<file path="config.mk">
export PLATFORM = ihp-sg13g2
export DESIGN_NAME = mem_op_sequencer
export DESIGN_NICKNAME = d
export VERILOG_FILES = /design/src/rtl/mem_op_sequencer_pkg.sv /design/src/rtl/mem_op_sequencer_imm_adder.sv /design/src/rtl/mem_op_sequencer.sv
export SDC_FILE = /design/constraint.sdc
export NUM_CORES = 1
export LEC_CHECK = 0
export ABC_AREA = 1
export BUFFER_PORTS_ARGS = -buffer_cell sg13g2_buf_4
export CORE_UTILIZATION = 50
export DETAILED_ROUTE_END_ITERATION = 10
export GPL_TIMING_DRIVEN = 0
export PLACE_DENSITY = 0.88
export RECOVER_POWER = 50
export SLEW_MARGIN = 20
export SYNTH_ARGS = -nofsm -noshare
export SYNTH_HDL_FRONTEND = slang
export SYNTH_HIERARCHICAL = 1
export SYNTH_SLANG_ARGS = --single-unit
</file>
<file path="constraint.sdc">
create_clock -name clk -period 1.8 [get_ports clk]
set_input_delay 0.36 -clock clk [delete_from_list [all_inputs] [get_ports clk]]
set_output_delay 0.36 -clock clk [all_outputs]
set_load 0.03 [all_outputs]
</file>
<file path="src/rtl/mem_op_sequencer_pkg.sv">
// mem_op_sequencer_pkg
// Shared controller header for the memory-operand instruction sequencer.
// It holds the operation class codes from the memory decoder, the
// sequencer FSM state encoding, the immediate-fetch timeout value and a
// small helper that classifies an operation code.
package mem_op_sequencer_pkg;

    // Operation class codes carried on state_control
    localparam logic [1:0] OP_NOP  = 2'b00;
    localparam logic [1:0] OP_LOAD = 2'b01;
    localparam logic [1:0] OP_ADD  = 2'b10;
    localparam logic [1:0] OP_RSVD = 2'b11;

    // One-hot write enable for register A, the fixed target of an add
    localparam logic [3:0] REG_A_ONEHOT = 4'b0001;

    // Wait-counter value at which an outstanding immediate fetch gives up
    localparam logic [3:0] FETCH_TIMEOUT = 4'd15;

    // Sequencer FSM states
    typedef enum logic [1:0] {
        ST_IDLE  = 2'b00,
        ST_FETCH = 2'b01,
        ST_EXEC  = 2'b10,
        ST_DONE  = 2'b11
    } seq_state_e;

    // Only load and add need an immediate byte; the other two codes are
    // unsupported and go straight to DONE with the illegal flag raised.
    function automatic logic needsImmediate(input logic [1:0] op);
        return (op != OP_NOP) && (op != OP_RSVD);
    endfunction

endpackage

</file>
<file path="src/rtl/mem_op_sequencer_imm_adder.sv">
// imm_adder
// Adds a register-bank byte to the fetched immediate and produces the
// flags an add instruction records.
// Ports:
//   a     in  8  register-bank operand
//   b     in  8  immediate operand
//   sum   out 8  (a + b) modulo 256
//   carry out 1  bit 8 of the 9-bit sum
//   zero  out 1  wrapped sum equals zero
module imm_adder (
    input  logic [7:0] a,
    input  logic [7:0] b,
    output logic [7:0] sum,
    output logic       carry,
    output logic       zero
);

    // Widen both operands so the carry falls out as the ninth bit
    assign {carry, sum} = {1'b0, a} + {1'b0, b};
    assign zero         = (sum == 8'd0);

endmodule

</file>
<file path="src/rtl/mem_op_sequencer.sv">
// mem_op_sequencer
// Sequences one decoded memory-operand instruction: it latches the decoded
// fields, fetches an immediate byte from program memory (with a bounded
// wait), then either loads the byte into a register or adds it to a bank
// register into A, and finally signals completion.
// Ports:
//   clk                  in  1  rising-edge clock
//   rst                  in  1  asynchronous active-high reset
//   start                in  1  decoded instruction valid pulse
//   state_control        in  2  operation class
//   destination_reg_flag in  4  one-hot load target (A=bit0 .. D=bit3)
//   bank_out_sel         in  2  register-bank read select
//   mem_data             in  8  immediate byte from program memory
//   mem_ready            in  1  mem_data valid this cycle
//   bank_data            in  8  register-bank read data
//   mem_rd               out 1  immediate read request (FETCH)
//   pc_inc               out 1  program-counter increment strobe
//   bank_sel             out 2  latched bank select
//   reg_we               out 4  one-hot register write enable (EXEC only)
//   reg_wdata            out 8  register write data (EXEC only)
//   carry                out 1  carry flag from the last add
//   zero                 out 1  zero flag from the last add
//   busy                 out 1  sequencer not idle
//   done                 out 1  instruction complete pulse
//   fetch_err            out 1  immediate fetch timeout pulse
//   illegal              out 1  unsupported operation pulse
module mem_op_sequencer
    import mem_op_sequencer_pkg::*;
(
    input  logic       clk,
    input  logic       rst,
    input  logic       start,
    input  logic [1:0] state_control,
    input  logic [3:0] destination_reg_flag,
    input  logic [1:0] bank_out_sel,
    input  logic [7:0] mem_data,
    input  logic       mem_ready,
    input  logic [7:0] bank_data,
    output logic       mem_rd,
    output logic       pc_inc,
    output logic [1:0] bank_sel,
    output logic [3:0] reg_we,
    output logic [7:0] reg_wdata,
    output logic       carry,
    output logic       zero,
    output logic       busy,
    output logic       done,
    output logic       fetch_err,
    output logic       illegal
);

    seq_state_e state_q, state_d;

    logic [1:0] opCode_q;
    logic [3:0] destFlag_q;
    logic [1:0] bankSel_q;
    logic [7:0] imm_q;
    logic [3:0] waitCnt_q;
    logic       carry_q;
    logic       zero_q;

    logic       latchFields;
    logic       captureImm;
    logic       clearWait;
    logic       incWait;
    logic       updateFlags;

    logic [7:0] addSum;
    logic       addCarry;
    logic       addZero;

    imm_adder u_imm_adder (
        .a     (bank_data),
        .b     (imm_q),
        .sum   (addSum),
        .carry (addCarry),
        .zero  (addZero)
    );

    // State register
    always_ff @(posedge clk or posedge rst) begin
        if (rst) begin
            state_q <= ST_IDLE;
        end else begin
            state_q <= state_d;
        end
    end

    // Next-state and output decode. pc_inc and fetch_err are Mealy on
    // mem_ready so the PC advances in the same cycle the byte is consumed.
    always_comb begin
        state_d     = state_q;
        mem_rd      = 1'b0;
        pc_inc      = 1'b0;
        reg_we      = 4'b0000;
        reg_wdata   = 8'h00;
        done        = 1'b0;
        fetch_err   = 1'b0;
        illegal     = 1'b0;
        latchFields = 1'b0;
        captureImm  = 1'b0;
        clearWait   = 1'b0;
        incWait     = 1'b0;
        updateFlags = 1'b0;

        case (state_q)
            ST_IDLE: begin
                if (start) begin
                    latchFields = 1'b1;
                    clearWait   = 1'b1;
                    state_d     = needsImmediate(state_control) ? ST_FETCH : ST_DONE;
                end
            end
            ST_FETCH: begin
                mem_rd = 1'b1;
                pc_inc = mem_ready;
                if (mem_ready) begin
                    captureImm = 1'b1;
                    state_d    = ST_EXEC;
                end else if (waitCnt_q == FETCH_TIMEOUT) begin
                    fetch_err = 1'b1;
                    state_d   = ST_IDLE;
                end else begin
                    incWait = 1'b1;
                end
            end
            ST_EXEC: begin
                // Only load and add ever reach EXEC
                if (opCode_q == OP_ADD) begin
                    reg_we      = REG_A_ONEHOT;
                    reg_wdata   = addSum;
                    updateFlags = 1'b1;
                end else begin
                    reg_we    = destFlag_q;
                    reg_wdata = imm_q;
                end
                state_d = ST_DONE;
            end
            ST_DONE: begin
                done    = 1'b1;
                illegal = !needsImmediate(opCode_q);
                state_d = ST_IDLE;
            end
            default: begin
                state_d = ST_IDLE;
            end
        endcase
    end

    // Latched instruction fields, immediate, wait counter and flags
    always_ff @(posedge clk or posedge rst) begin
        if (rst) begin
            opCode_q   <= OP_NOP;
            destFlag_q <= 4'b0000;
            bankSel_q  <= 2'b00;
            imm_q      <= 8'h00;
            waitCnt_q  <= 4'd0;
            carry_q    <= 1'b0;
            zero_q     <= 1'b0;
        end else begin
            if (latchFields) begin
                opCode_q   <= state_control;
                destFlag_q <= destination_reg_flag;
                bankSel_q  <= bank_out_sel;
            end
            if (clearWait) begin
                waitCnt_q <= 4'd0;
            end else if (incWait) begin
                waitCnt_q <= waitCnt_q + 4'd1;
            end
            if (captureImm) begin
                imm_q <= mem_data;
            end
            if (updateFlags) begin
                carry_q <= addCarry;
                zero_q  <= addZero;
            end
        end
    end

    assign bank_sel = bankSel_q;
    assign carry    = carry_q;
    assign zero     = zero_q;
    assign busy     = (state_q != ST_IDLE);

endmodule

</file>
# == Yosys cells after proc, flatten, opt, wreduce, memory -nomap -nowiden ==
# Index checks and enable logic that the tools add are counted.
# word_totals
register_bits,24
wordCells,56
# classes
addsub,2
eq_ne,9
muxes,27
reduce_logical,10
# op_table
operator,n
two-way mux 1 bit,16
two-way mux 4 bit,4
two-way mux 8 bit,2
adder 8 x 8 -> 9 bit,1
zero test 8 bit,1
two-way mux 2 bit,4
case mux 2 bit (4 select lines),1
nonzero test 2 bit,4
== test 2 bit (second input constant),3
!= test 2 bit (second input constant),3
adder 4 x 1 -> 4 bit (second input constant),1
== test 4 bit (second input constant),1
!= test 3 bit (second input constant),1
== test 2 x 1 -> 1 bit (second input constant),1
logical AND 1 bit,2
zero test 2 bit,1
AND reduction 2 bit,1
zero test 1 bit,1

# == Longest topological paths before layout ==
# Gate-level depths: netlist of run 1.
# depth
ltp_word,6
ltp_mapped,16

# == By module ==
# The synthesis of run 1 kept the hierarchy.
# modules_own_cells
mod,instances,cells_per_inst,area_per_inst_um2
mem_op_sequencer,1,129,2213.6
imm_adder,1,49,517.1

# == Worst setup path after synthesis of run 1 ==
# No wires, ideal clock.
# synth_timing
path_kind,input to output
start,input port bank_data[0]
end,output port reg_wdata[7]
arrival_ps,1340
t_required_ps,1440
slack_ps,100
cell_stages,16
n_path_buf,0
path_cell_list,nand2_2 > o21ai_1 > nand2_1 > nand2_2 > nand2_2 > nand2_2 > nand2_2 > nand2_2 > nand2_2 > nand2_2 > nand2_2 > nand2_2 > nand2_2 > nand2_2 > inv_1 > a21oi_1
# synth_via
elab_chain_len,3
# synth_lines
element,line_no,source
start: declaration,mem_op_sequencer.sv:38,"input logic [7:0] bank_data,"
adder 8 x 8 -> 9 bit,mem_op_sequencer_imm_adder.sv:19,"assign {carry, sum} = {1'b0, a} + {1'b0, b};"
via addSum[7],mem_op_sequencer.sv:68,logic [7:0] addSum;
two-way mux 8 bit,mem_op_sequencer.sv:129,if (opCode_q == OP_ADD) begin
two-way mux 8 bit,mem_op_sequencer.sv:106,case (state_q)
end: declaration,mem_op_sequencer.sv:43,"output logic [7:0] reg_wdata,"
# The timed path passes the listed nets, and every way through them passes these cells.

# == Final worst setup path of run 1 ==
# layout_timing
start,register imm_q[0]
end,output port reg_wdata[2]
# layout_via
elab_chain_len,3
# layout_lines
element,line_no,source
start: declaration,mem_op_sequencer.sv:57,logic [7:0] imm_q;
start signal: assignment,mem_op_sequencer.sv:172,imm_q <= mem_data;
adder 8 x 8 -> 9 bit,mem_op_sequencer_imm_adder.sv:19,
via addSum[2],mem_op_sequencer.sv:68,
two-way mux 8 bit,mem_op_sequencer.sv:129,
two-way mux 8 bit,mem_op_sequencer.sv:106,
# The timed path passes the listed nets, and every way through them passes these cells.

==> results.py, run 1 <==
metrics = {
    "cts": {
        "tritoncts.num_buffers": 5,
        "cts.reportedPaths.clkPinSlew_ns": 0.05,
        "cts_sinks": 24,
        "clk_root_buffer_cell": "buf_4",
        "cts_tree": "built",
        "insertion_delay_ns": 0.20,
        "cts_htree_levels": 2,
        "hold_buffers": 0,
        "max-clock-path-buffers": 2,
    },
    "layout": {
        "post_route_cells_drive_above_1_share": 0.3333,
        "layout.cells.most_common": "buf_4",
        "fillCellCount": 241,
        "insertedDiodeCount": 0,
        "layout.cell_area.non_filler_sq_um": 3850,
        "stdcell_count": 270,
        "flow.area_growth_from_synthesis_pct": 41.00,
        "finish.net_count": 300,
        "final_cell_mix": "buf_4, buf_1, dfrbpq_1",
        "utilization": 0.7300,
    },
    "global_routing": {
        "antenna_violations_before_repair": 0,
        "first_pass_grt_wire_length_mm": 8.942,
        "grt_max_degree": 9,
        "track_usage": 0.06769,
        "grt-ovfl-total": 0,
        "number_of_global_route_vias_before_repair": 1412,
    },
    "synthesis": {
        "synth_fp_nets": 206,
        "post_synth.cell_area_avg_sq_um": 15.34,
        "post_synth_num_cell_types": 24,
        "synth_sequential_area_ratio": 0.4306,
        "yosys_warnings": 4,
        "postSynth.topFlopCell": "dfrbpq_1",
        "flip_flop_and_latch_count_after_synthesis": 24,
        "cell_area_after_synthesis_sq_um": 2731,
        "syn_inst": 178,
    },
    "pwr": {
        "cellInternalPower_w": 0.001800,
        "swShare": 0.3518,
        "pwr-share-comb": 0.504,
        "switching_component_of_the_power_w": 0.0009769,
        "peakVddDrop_v": 0.01008,
        "p_clk_frac": 0.078,
        "portion_of_total_power_attributed_to_sequential_cells": 0.418,
        "leakage_power_nw": 121.9,
        "cellPowerDensity_nw_per_um2": 721.2,
    },
    "critical_path": {
        "worst-path-max-fanout": 4,
        "worst_ep_arrival_time_ns": 1.50,
        "cp.required_ns": 1.44,
        "timing.setup.critical_path_class": "register to output pin",
        "cp-start-kind": "register",
        "setup.worst_path.end_class": "output pin",
    },
    "die": {
        "pin_count": 50,
        "design.die.area_sq_um": 11860,
        "std_cell_rows": 19,
        "floorplan.initialDensity": 0.5177,
        "core_box_area_sq_um": 5274,
        "die_h_um": 108.9,
        "die_w_um": 108.9,
        "tap_cells": 0,
    },
    "sta": {
        "number_of_max_fanout_violations_in_the_final_report": 0,
        "timing_max_transition_violations_final": 0,
        "min_period_over_period": 1.033,
        "final_period_minus_worst_setup_slack_ns": 1.859,
        "setup_repair_after_global_routing_missed_its_margin": "yes",
        "fin_worst_setup_slack_ns": -0.05922,
        "hold_viol": 0,
        "fin_setup_tns_ns": -0.1197,
        "setup_viol_count_final": 5,
        "worst_clock_skew_ns": 0.003896,
        "worstMarginPinSlew_ns": 0.2446,
        "maxSlewHeadroom": 0.9025,
        "timing.fmax_mhz": 537.9,
    },
    "placed_design": {
        "post_dp_hpwl_mm": 4.466,
        "dp_slack_ns": -0.07784,
        "dpl_cell_area_sq_um": 3514,
        "routabilityCongestion": 0.5104,
        "port_buffers": 49,
        "dp_cells": 237,
    },
    "route": {
        "postRouteAntennaNets": 0,
        "starting_drc_count_in_detailed_routing": 107,
        "routed_wirelength_mm": 6.007,
        "avgRoutedWirePerCell_um": 22.25,
        "detail_route.vias_per_cell": 5.515,
        "detailroute.via_count": 1489,
        "drt-pass1-iter-count": 4,
        "drc_markers": 0,
    },
    "status": {
        "violations": "setup timing",
        "status": "complete, but fails checks",
    },
    "job": {
        "drv.max_cap_violation_count": 0,
    },
    "hold_path": {
        "hold_path_class": "register to register",
    },
}
-- area by class of cell --
class	count	area, sq um	area share
Clock buffer	5	72.58	0.01885
Buffer	5	63.50	0.01649
Timing Repair Buffer	87	1014	0.2634
Sequential cell	24	1178	0.3058
Multi-Input combinational cell	125	1388	0.3605
Inverter	24	134.3	0.03487
-- stage by stage --
stage	power, W	hold WS (ns)
after CTS	0.002661	0.2880
after global routing	0.002938	0.3081
after global placement	0.002318	0.2781
after floorplan	0.001989	0.2617
after detailed placement	0.002385	0.2761
final	0.002777	0.2913
-- worst paths after layout --
| kind | startpoint | endpoint | slack (ns) | depth (start not counted) |
|---|---|---|---|---|
| setup reg to reg | imm_q[0]$_DFFE_PP0P_ | zero$_DFFE_PP0P_ | -0.02 | 19 |
| hold / removal | waitCnt_q[3]$_DFFE_PP0P_ | waitCnt_q[3]$_DFFE_PP0P_ | 0.29 | 2 |
| max in group asynchronous | rst | bank_sel[0]$_DFFE_PP0P_ | 0.85 | 4 |
| min in group asynchronous | rst | waitCnt_q[3]$_DFFE_PP0P_ | 0.65 | 3 |
| setup / recovery | imm_q[0]$_DFFE_PP0P_ | reg_wdata[2] | -0.06 | 13 |
| hold reg to reg | waitCnt_q[3]$_DFFE_PP0P_ | waitCnt_q[3]$_DFFE_PP0P_ | 0.29 | 2 |
-- logic make-up after synthesis --
family	count (synthesis)	share of synthesized area
xor+xnor	15	0.07973
flops	24	0.4306
compound gates	27	0.08970
mux	13	0.08638
buf+inv	29	0.07243
simple gates	70	0.2412
-- registers in the layout, summed over array words and instances, names as in the netlist --
register,count
imm_q,8
destFlag_q,4
waitCnt_q,4
bank_sel,2
opCode_q,2
state_q,2
carry,1
zero,1
-- metal layers --
metal / up-vias / wire length (um) / GRT usage
Metal5: - / 0 / 0
Metal2: 661 / 3113 / 0.1738
Metal1: 773 / - / -
Metal3: 55 / 2657 / 0.1061
Metal4: 0 / 236 / 0
-- synth_stat cells, types with 2 or more instances --
cell	n	area [sq um]
a21oi_1	16	145.2
buf_2	2	18.14
dfrbpq_1	24	1176
inv_1	22	119.8
inv_2	2	14.52
mux2_1	13	235.9
nand2_1	19	137.9
nand2_2	16	174.2
nand2b_1	3	27.22
nand3_1	5	45.36
nor2_1	5	36.29
nor2_2	7	76.20
nor2b_1	4	36.29
nor2b_2	3	38.10
nor3_1	5	45.36
o21ai_1	11	99.79
xnor2_1	3	43.55
xor2_1	12	174.2
-- power groups by stage --
stage | logic, W | registers (W) | clock network [W]
after floorplan | 0.000816 | 0.00117 | 0
after global placement | 0.00115 | 0.00117 | 0
after detailed placement | 0.00121 | 0.00117 | 0
after CTS | 0.00128 | 0.00116 | 0.000220
after global routing | 0.00151 | 0.00118 | 0.000241
final | 0.00140 | 0.00116 | 0.000217
-- what timing repair did --
item / 4_1_cts / 5_1_grt
setup endpoints to repair: 2 / 5
pin swaps: 1 / 4
resized for setup: 3 / 14
setup buffers: 12 / 23
endpoints found under the hold margin: 0 / 0
-- worst max-delay path: stages, from the launching register on --
cell and delay, ns:
dfrbpq_2 0.21, nand2_2 0.05, o21ai_1 0.14, buf_1 0.10, buf_1 0.06, buf_1 0.06, buf_1 0.06, buf_1 0.06
buf_1 0.07, buf_1 0.07, xor2_1 0.14, inv_1 0.07, a21oi_2 0.09, buf_8 0.10
(Power assumes the default switching activity.)
==> run 2, diff against run 1 <==
--- a/config.mk
+++ b/config.mk
@@ -6,11 +6,12 @@
 export NUM_CORES = 1
 export LEC_CHECK = 0
 export ABC_AREA = 1
-export BUFFER_PORTS_ARGS = -buffer_cell sg13g2_buf_4
 export CORE_UTILIZATION = 50
+export CTS_BUF_LIST = sg13g2_buf_4
 export DETAILED_ROUTE_END_ITERATION = 10
+export DONT_BUFFER_PORTS = 1
 export GPL_TIMING_DRIVEN = 0
-export PLACE_DENSITY = 0.88
+export PLACE_DENSITY = 0.77
 export RECOVER_POWER = 50
 export SLEW_MARGIN = 20
 export SYNTH_ARGS = -nofsm -noshare
==> run 2 against run 1 <==
  * The run now ends clean
  * Routed wire length is 8.3% lower
  * Largest cell class unchanged
  * Non-clock buffer count is 70 lower
  * Global-route usage decreased by 0.51 points
==> results.py, run 2 (synthesis results as in run 1) <==
metrics = {
    "placed_design": {
        "routabilityCongestion": 0.5114,
        "port_buffers": 0,
        "dpl_cell_area_sq_um": 2796,
        "post_dp_hpwl_mm": 4.426,
    },
    "job": {
        "drv.max_cap_violation_count": 0,
    },
    "critical_path": {
        "worst_ep_arrival_time_ns": 1.42,
        "setup.worst_path.end_class": "output pin",
        "timing.setup.critical_path_class": "register to output pin",
        "cpMostUsedCell": "nand2_2",
        "critical_path.reg2reg.endpoint": "zero$_DFFE_PP0P_",
        "worst-path-max-fanout": 4,
        "rrSetupSlack_ns": 0.37,
        "critPathTopFamily": "simple AND/OR/NAND/NOR gates",
        "cp.required_ns": 1.44,
        "timing.reg2reg.worst_path_depth": 11,
        "cp-start-kind": "register",
        "critPathSlowestCell": "dfrbpq_2",
        "cp.buffers_inverters": 1,
        "critical-path-max-stage-delay_ns": 0.21,
        "crit-reg2reg-launch": "imm_q[0]$_DFFE_PP0P_",
        "crit_path_cell_trace": "nand2_2, o21ai_1, nand2_1, nand2_2, nand2_2, nand2_2, nand2_2, nand2_2, nand2_2, nand2_2, nand2_2, nand2_2, nand2_2, nand2_2, inv_2, a21oi_2",
    },
    "die": {
        "std_cell_rows": 19,
        "pin_count": 50,
        "tap_cells": 0,
        "die_w_um": 108.9,
        "core_box_area_sq_um": 5274,
        "die_h_um": 108.9,
        "design.die.area_sq_um": 11860,
        "floorplan.initialDensity": 0.5177,
    },
    "layout": {
        "final_cell_mix": "dfrbpq_1, inv_1, nand2_1",
        "utilization": 0.5617,
        "finish.net_count": 230,
        "post_route_cells_drive_above_1_share": 0.2300,
        "layout.cell_area.non_filler_sq_um": 2963,
        "flow.area_growth_from_synthesis_pct": 8.505,
        "largest_reg_flops": 8,
        "insertedDiodeCount": 0,
        "layout.cells.most_common": "dfrbpq_1",
        "top_regs": "imm_q (8), destFlag_q (4), waitCnt_q (4)",
        "largest_register": "imm_q",
    },
    "cts": {
        "cts.reportedPaths.clkPinSlew_ns": 0.05,
        "tritoncts.num_buffers": 5,
        "cts_htree_levels": 2,
        "max-clock-path-buffers": 2,
        "cts_tree": "built",
        "hold_buffers": 0,
        "clk_root_buffer_cell": "buf_4",
        "insertion_delay_ns": 0.19,
        "cts_sinks": 24,
    },
    "global_routing": {
        "grt_max_degree": 9,
        "antenna_violations_before_repair": 0,
        "number_of_global_route_vias_before_repair": 1146,
        "grt-ovfl-total": 0,
        "first_pass_grt_wire_length_mm": 8.020,
        "track_usage": 0.06261,
    },
    "hold_path": {
        "min-delay-start": "destination_reg_flag[3]",
        "hold_path_class": "primary input to register",
        "whs_endpoint": "destFlag_q[3]$_DFFE_PP0P_",
        "worst_hold_path.num_cells": 2,
    },
    "route": {
        "starting_drc_count_in_detailed_routing": 66,
        "drt-pass1-iter-count": 4,
        "detail_route.vias_per_cell": 6.080,
        "avgRoutedWirePerCell_um": 27.54,
        "detailroute.via_count": 1216,
        "drc_markers": 0,
        "postRouteAntennaNets": 0,
        "routed_wirelength_mm": 5.507,
    },
    "sta": {
        "timing.fmax_mhz": 563.3,
        "maxSlewHeadroom": 0.8179,
        "timing_max_transition_violations_final": 0,
        "min_period_over_period": 0.9863,
        "hold_ws_ns": 0.2662,
        "setup_repair_after_global_routing_missed_its_margin": "yes",
        "number_of_max_fanout_violations_in_the_final_report": 0,
        "setup_viol_count_final": 0,
        "hold_viol": 0,
        "final_period_minus_worst_setup_slack_ns": 1.775,
        "worst_clock_skew_ns": 0.003511,
        "worstMarginPinSlew_ns": 0.4565,
    },
    "status": {
        "status": "complete, no violations",
    },
    "pwr": {
        "cellPowerDensity_nw_per_um2": 830.3,
        "peakVddDrop_v": 0.007697,
        "post-layout-total-power_w": 0.002460,
        "leakage_power_nw": 158.1,
    },
}
==> run 2: how the worst max path moves through the flow <==
stage,startpoint,end,slack [ns],cells after the start
global placement,bank_data[0],reg_wdata[7],0.03,16
floorplan,bank_data[0],reg_wdata[7],0.1,16
finish,imm_q[0]$_DFFE_PP0P_,reg_wdata[7],0.02,16
detailed placement,bank_data[0],reg_wdata[7],-0.03,16
CTS,imm_q[0]$_DFFE_PP0P_,reg_wdata[7],0.02,16
global route,imm_q[0]$_DFFE_PP0P_,reg_wdata[7],-0.08,16
==> run 2: report_power, final <==
group	switching, W	internal, W	total [W]
Combinational	0.000623	0.000426	0.00105
Clock	0.000110	0.000102	0.000213
Sequential	0.000157	0.00104	0.00120
==> run 2: per-layer routing <==
| metal | vias up | part of all wire | global-route usage | wire length [um] |
|---|---|---|---|---|
| Metal1 | 634 | - | - | - |
| Metal2 | 541 | 0.56 | 0.1661 | 3090 |
| Metal3 | 41 | 0.41 | 0.09418 | 2264 |
| Metal4 | 0 | 0.028 | 0 | 152 |
| Metal5 | - | 0 | 0 | 0 |
==> run 2: what timing repair did <==
action,in CTS,in global routing
endpoints found under the setup margin,2,6
setup buffers,1,7
gates cloned,0,0
gates resized for setup,2,7
pin swaps,2,5
==> run 2: final cells by class <==
cell class / instances / area [sq um]
plain buffers: 5 / 63.50
clock buffers: 5 / 72.58
fillers: 303 / 2312
inverters: 24 / 136.1
multi-input cells: 125 / 1388
flip-flops and latches: 24 / 1179
repair buffers: 17 / 123.4
==> run 2: per-stage QoR <==
step                cells  setup WS (ns)  TNS (ns)
floorplan             178        0.09975         0
finish                200        0.02475         0
detailed placement    187       -0.03150  -0.03150
CTS                   193        0.01572         0
global placement      178        0.03066         0
global route          200       -0.08024  -0.08159
==> run 3, diff against run 2 <==
--- a/config.mk
+++ b/config.mk
@@ -5,13 +5,12 @@
 export SDC_FILE = /design/constraint.sdc
 export NUM_CORES = 1
 export LEC_CHECK = 0
-export ABC_AREA = 1
-export CORE_UTILIZATION = 50
+export CORE_UTILIZATION = 60
 export CTS_BUF_LIST = sg13g2_buf_4
 export DETAILED_ROUTE_END_ITERATION = 10
 export DONT_BUFFER_PORTS = 1
 export GPL_TIMING_DRIVEN = 0
-export PLACE_DENSITY = 0.77
+export PLACE_DENSITY = 0.88
 export RECOVER_POWER = 50
 export SLEW_MARGIN = 20
 export SYNTH_ARGS = -nofsm -noshare
==> run 3 against run 2 <==
  * The flow now finishes with violations (setup timing)
  * Clock-buffer cell count is the same
  * Final area increased by 7.9%
  * Utilization up 16 points
  * First-iteration DRC count increased by 33%
  * Critical path depth unchanged
  * Critical path type is now register to register
  * Largest cell class unchanged
==> results.py, run 3 <==
metrics = {
    "status": {
        "status": "complete, but fails checks",
        "violations": "setup timing",
    },
    "layout": {
        "largest_reg_flops": 8,
        "fillCellCount": 194,
        "stdcell_count": 217,
        "layout.cells.most_common": "buf_1",
        "flow.area_growth_from_synthesis_pct": 11.38,
        "final_cell_mix": "buf_1, nand2_1, dfrbpq_1",
        "ff_latch_area_sq_um": 1179,
        "layout.cell_area.non_filler_sq_um": 3197,
        "multi_input_comb_area_sq_um": 1624,
        "top_regs": "imm_q (8), destFlag_q (4), waitCnt_q (4)",
        "largest_register": "imm_q",
        "insertedDiodeCount": 0,
        "finish.net_count": 247,
        "post_route_cells_drive_above_1_share": 0.09677,
    },
    "placed_design": {
        "post_dp_hpwl_mm": 4.853,
        "port_buffers": 0,
        "dpl_cell_area_sq_um": 2948,
        "routabilityCongestion": 0.5088,
        "dp_cells": 190,
    },
    "die": {
        "pin_count": 50,
        "floorplan.initialDensity": 0.6508,
        "tap_cells": 0,
        "core_box_area_sq_um": 4411,
        "design.die.area_sq_um": 10850,
        "std_cell_rows": 17,
        "die_w_um": 104.2,
        "die_h_um": 104.2,
    },
    "synthesis": {
        "cell_area_after_synthesis_sq_um": 2870,
        "main_combinational_cell_family_by_area_after_synthesis": "simple AND/OR/NAND/NOR gates",
        "synth_most_common_cell": "nand2_1",
        "synth_mux_area_frac": 0.1264,
        "post_synth.cell_area_avg_sq_um": 15.95,
        "yosys_warnings": 4,
        "post_synth_xor_area_fraction": 0.08597,
        "synth_largest_type_area_fraction": 0.4096,
        "syn_inst": 180,
        "synth_sequential_area_ratio": 0.4096,
        "netlist_top_cells_count": "nand2_1, dfrbpq_1, mux2_1",
        "netlist_top_cells_area": "dfrbpq_1, mux2_1, nand2_1, a21oi_1, xnor2_1",
        "netlist.top_cell.by_area": "dfrbpq_1",
        "synth_simple_gate_area_frac": 0.2307,
        "synth_fp_nets": 208,
        "post_synth_num_cell_types": 29,
        "synth-compound-area-share": 0.1144,
        "flip_flop_and_latch_count_after_synthesis": 24,
        "postSynth.topFlopCell": "dfrbpq_1",
    },
    "route": {
        "detailroute.via_count": 1427,
        "postRouteAntennaNets": 0,
        "drt-pass1-iter-count": 4,
        "starting_drc_count_in_detailed_routing": 88,
        "avgRoutedWirePerCell_um": 28.23,
        "detail_route.vias_per_cell": 6.576,
        "routed_wirelength_mm": 6.125,
        "drc_markers": 0,
    },
    "critical_path": {
        "worst-path-max-fanout": 6,
        "timing.setup.critical_path_class": "register to register",
        "worst_ep_arrival_time_ns": 1.95,
        "cp.required_ns": 1.88,
        "rrSetupSlack_ns": -0.08,
        "cp-start-kind": "register",
        "setup.worst_path.end_class": "register",
    },
    "sta": {
        "setup_viol_count_final": 3,
        "worstMarginPinSlew_ns": 0.3958,
        "fin_setup_tns_ns": -0.1068,
        "hold_viol": 0,
        "final_period_minus_worst_setup_slack_ns": 1.876,
        "maxSlewHeadroom": 0.8421,
        "setup_repair_after_global_routing_missed_its_margin": "yes",
        "timing_max_transition_violations_final": 0,
        "min_period_over_period": 1.042,
        "worst_clock_skew_ns": 0.004844,
        "fin_worst_setup_slack_ns": -0.07623,
        "number_of_max_fanout_violations_in_the_final_report": 0,
        "timing.fmax_mhz": 533.0,
    },
    "cts": {
        "max-clock-path-buffers": 2,
        "cts_htree_levels": 2,
        "cts_sinks": 24,
        "cts_tree": "built",
        "cts.reportedPaths.clkPinSlew_ns": 0.04,
        "insertion_delay_ns": 0.19,
        "clk_root_buffer_cell": "buf_4",
        "tritoncts.num_buffers": 5,
    },
    "pwr": {
        "post-layout-total-power_w": 0.002679,
        "peakVddDrop_v": 0.007748,
        "leakage_power_nw": 94.86,
        "cellPowerDensity_nw_per_um2": 837.9,
    },
    "hold_path": {
        "hold_path_class": "primary input to register",
    },
    "global_routing": {
        "track_usage": 0.07696,
        "antenna_violations_before_repair": 0,
        "first_pass_grt_wire_length_mm": 9.057,
        "grt-ovfl-total": 0,
        "grt_max_degree": 9,
        "number_of_global_route_vias_before_repair": 1306,
    },
    "job": {
        "drv.max_cap_violation_count": 0,
    },
}
-- run 3: changes by cell type after synthesis, sizes merged, moves of 5 or more --
cell    before  now
o21ai       11    6
nand2       35   25
xnor2        3    9
mux2        13   20
nor3         6    1
or2          0    5
inv         24    9
a221oi       0    5
and2         0    8
-- run 3: layer usage --
metal	GRT usage	up-vias	wire length [um]	share of wire
Metal3	0.1151	54	2606	0.43
Metal1	-	721	-	-
Metal4	0.001803	0	215	0.035
Metal5	0	-	0	0
Metal2	0.2024	652	3303	0.54
-- run 3: through the flow --
stage	setup WS, ns	utilization	hold WS, ns
floorplan	0.02468	-	0.2871
global placement	-0.1143	0.6520	0.3019
detailed placement	-0.1630	0.6684	0.3114
CTS	-0.02160	0.7034	0.2489
global route	-0.1811	0.7248	0.2430
finish	-0.07623	0.7248	0.2501
-- run 3: logic make-up (layout without fill, tap and decap cells) --
logic type,Yosys count,in the layout
xor+xnor,17,17
flops,24,24
simple gates,74,74
mux,20,20
buf+inv,13,50
compound gates,32,32
-- run 3: path summary, 6_finish.rpt --
| path | start | to | cells past startpoint |
|---|---|---|---|
| worst max-delay path | imm_q[2]$_DFFE_PP0P_ | zero$_DFFE_PP0P_ | 16 |
| worst min-delay path | start | waitCnt_q[3]$_DFFE_PP0P_ | 1 |
| worst max register to register | imm_q[2]$_DFFE_PP0P_ | zero$_DFFE_PP0P_ | 16 |
| worst min register to register | destFlag_q[0]$_DFFE_PP0P_ | destFlag_q[0]$_DFFE_PP0P_ | 1 |
| max in group asynchronous | rst | imm_q[6]$_DFFE_PP0P_ | 3 |
| min in group asynchronous | rst | destFlag_q[0]$_DFFE_PP0P_ | 3 |
-- run 3: cell type report --
| cell class | instances | area share |
|---|---|---|
| Clock buffer | 5 | 0.02270 |
| Inverter | 9 | 0.01532 |
| Buffer | 4 | 0.01192 |
| Timing Repair Buffer | 32 | 0.07321 |
| Sequential cell | 24 | 0.3689 |
| Multi-Input combinational cell | 143 | 0.5079 |
-- run 3: timing repair --
item	in CTS	in global routing
gates cloned	0	0
hold buffers	0	0
setup buffers	9	13
gates resized for setup	4	4
endpoints found under the setup margin	4	4
pin swaps	7	6
-- run 3: critical path, cell delays in order, from the launching register on --
cell and delay [ns]:
dfrbpq_1 0.23, a21oi_1 0.11, a221oi_1 0.12, o21ai_1 0.21, buf_1 0.12, buf_1 0.08, buf_1 0.07, buf_1 0.07
buf_1 0.06, buf_1 0.07, buf_1 0.08, buf_1 0.07, buf_1 0.07, buf_1 0.07, a21oi_2 0.05, a221oi_1 0.16
mux2_1 0.13
-- run 3: report_power, final --
part	internal (W)	total (W)	switching, W
combinational	0.000545	0.00121	0.000663
sequential	0.00106	0.00126	0.000198
clock	0.000102	0.000209	0.000107
total	0.00171	0.00268	0.000968
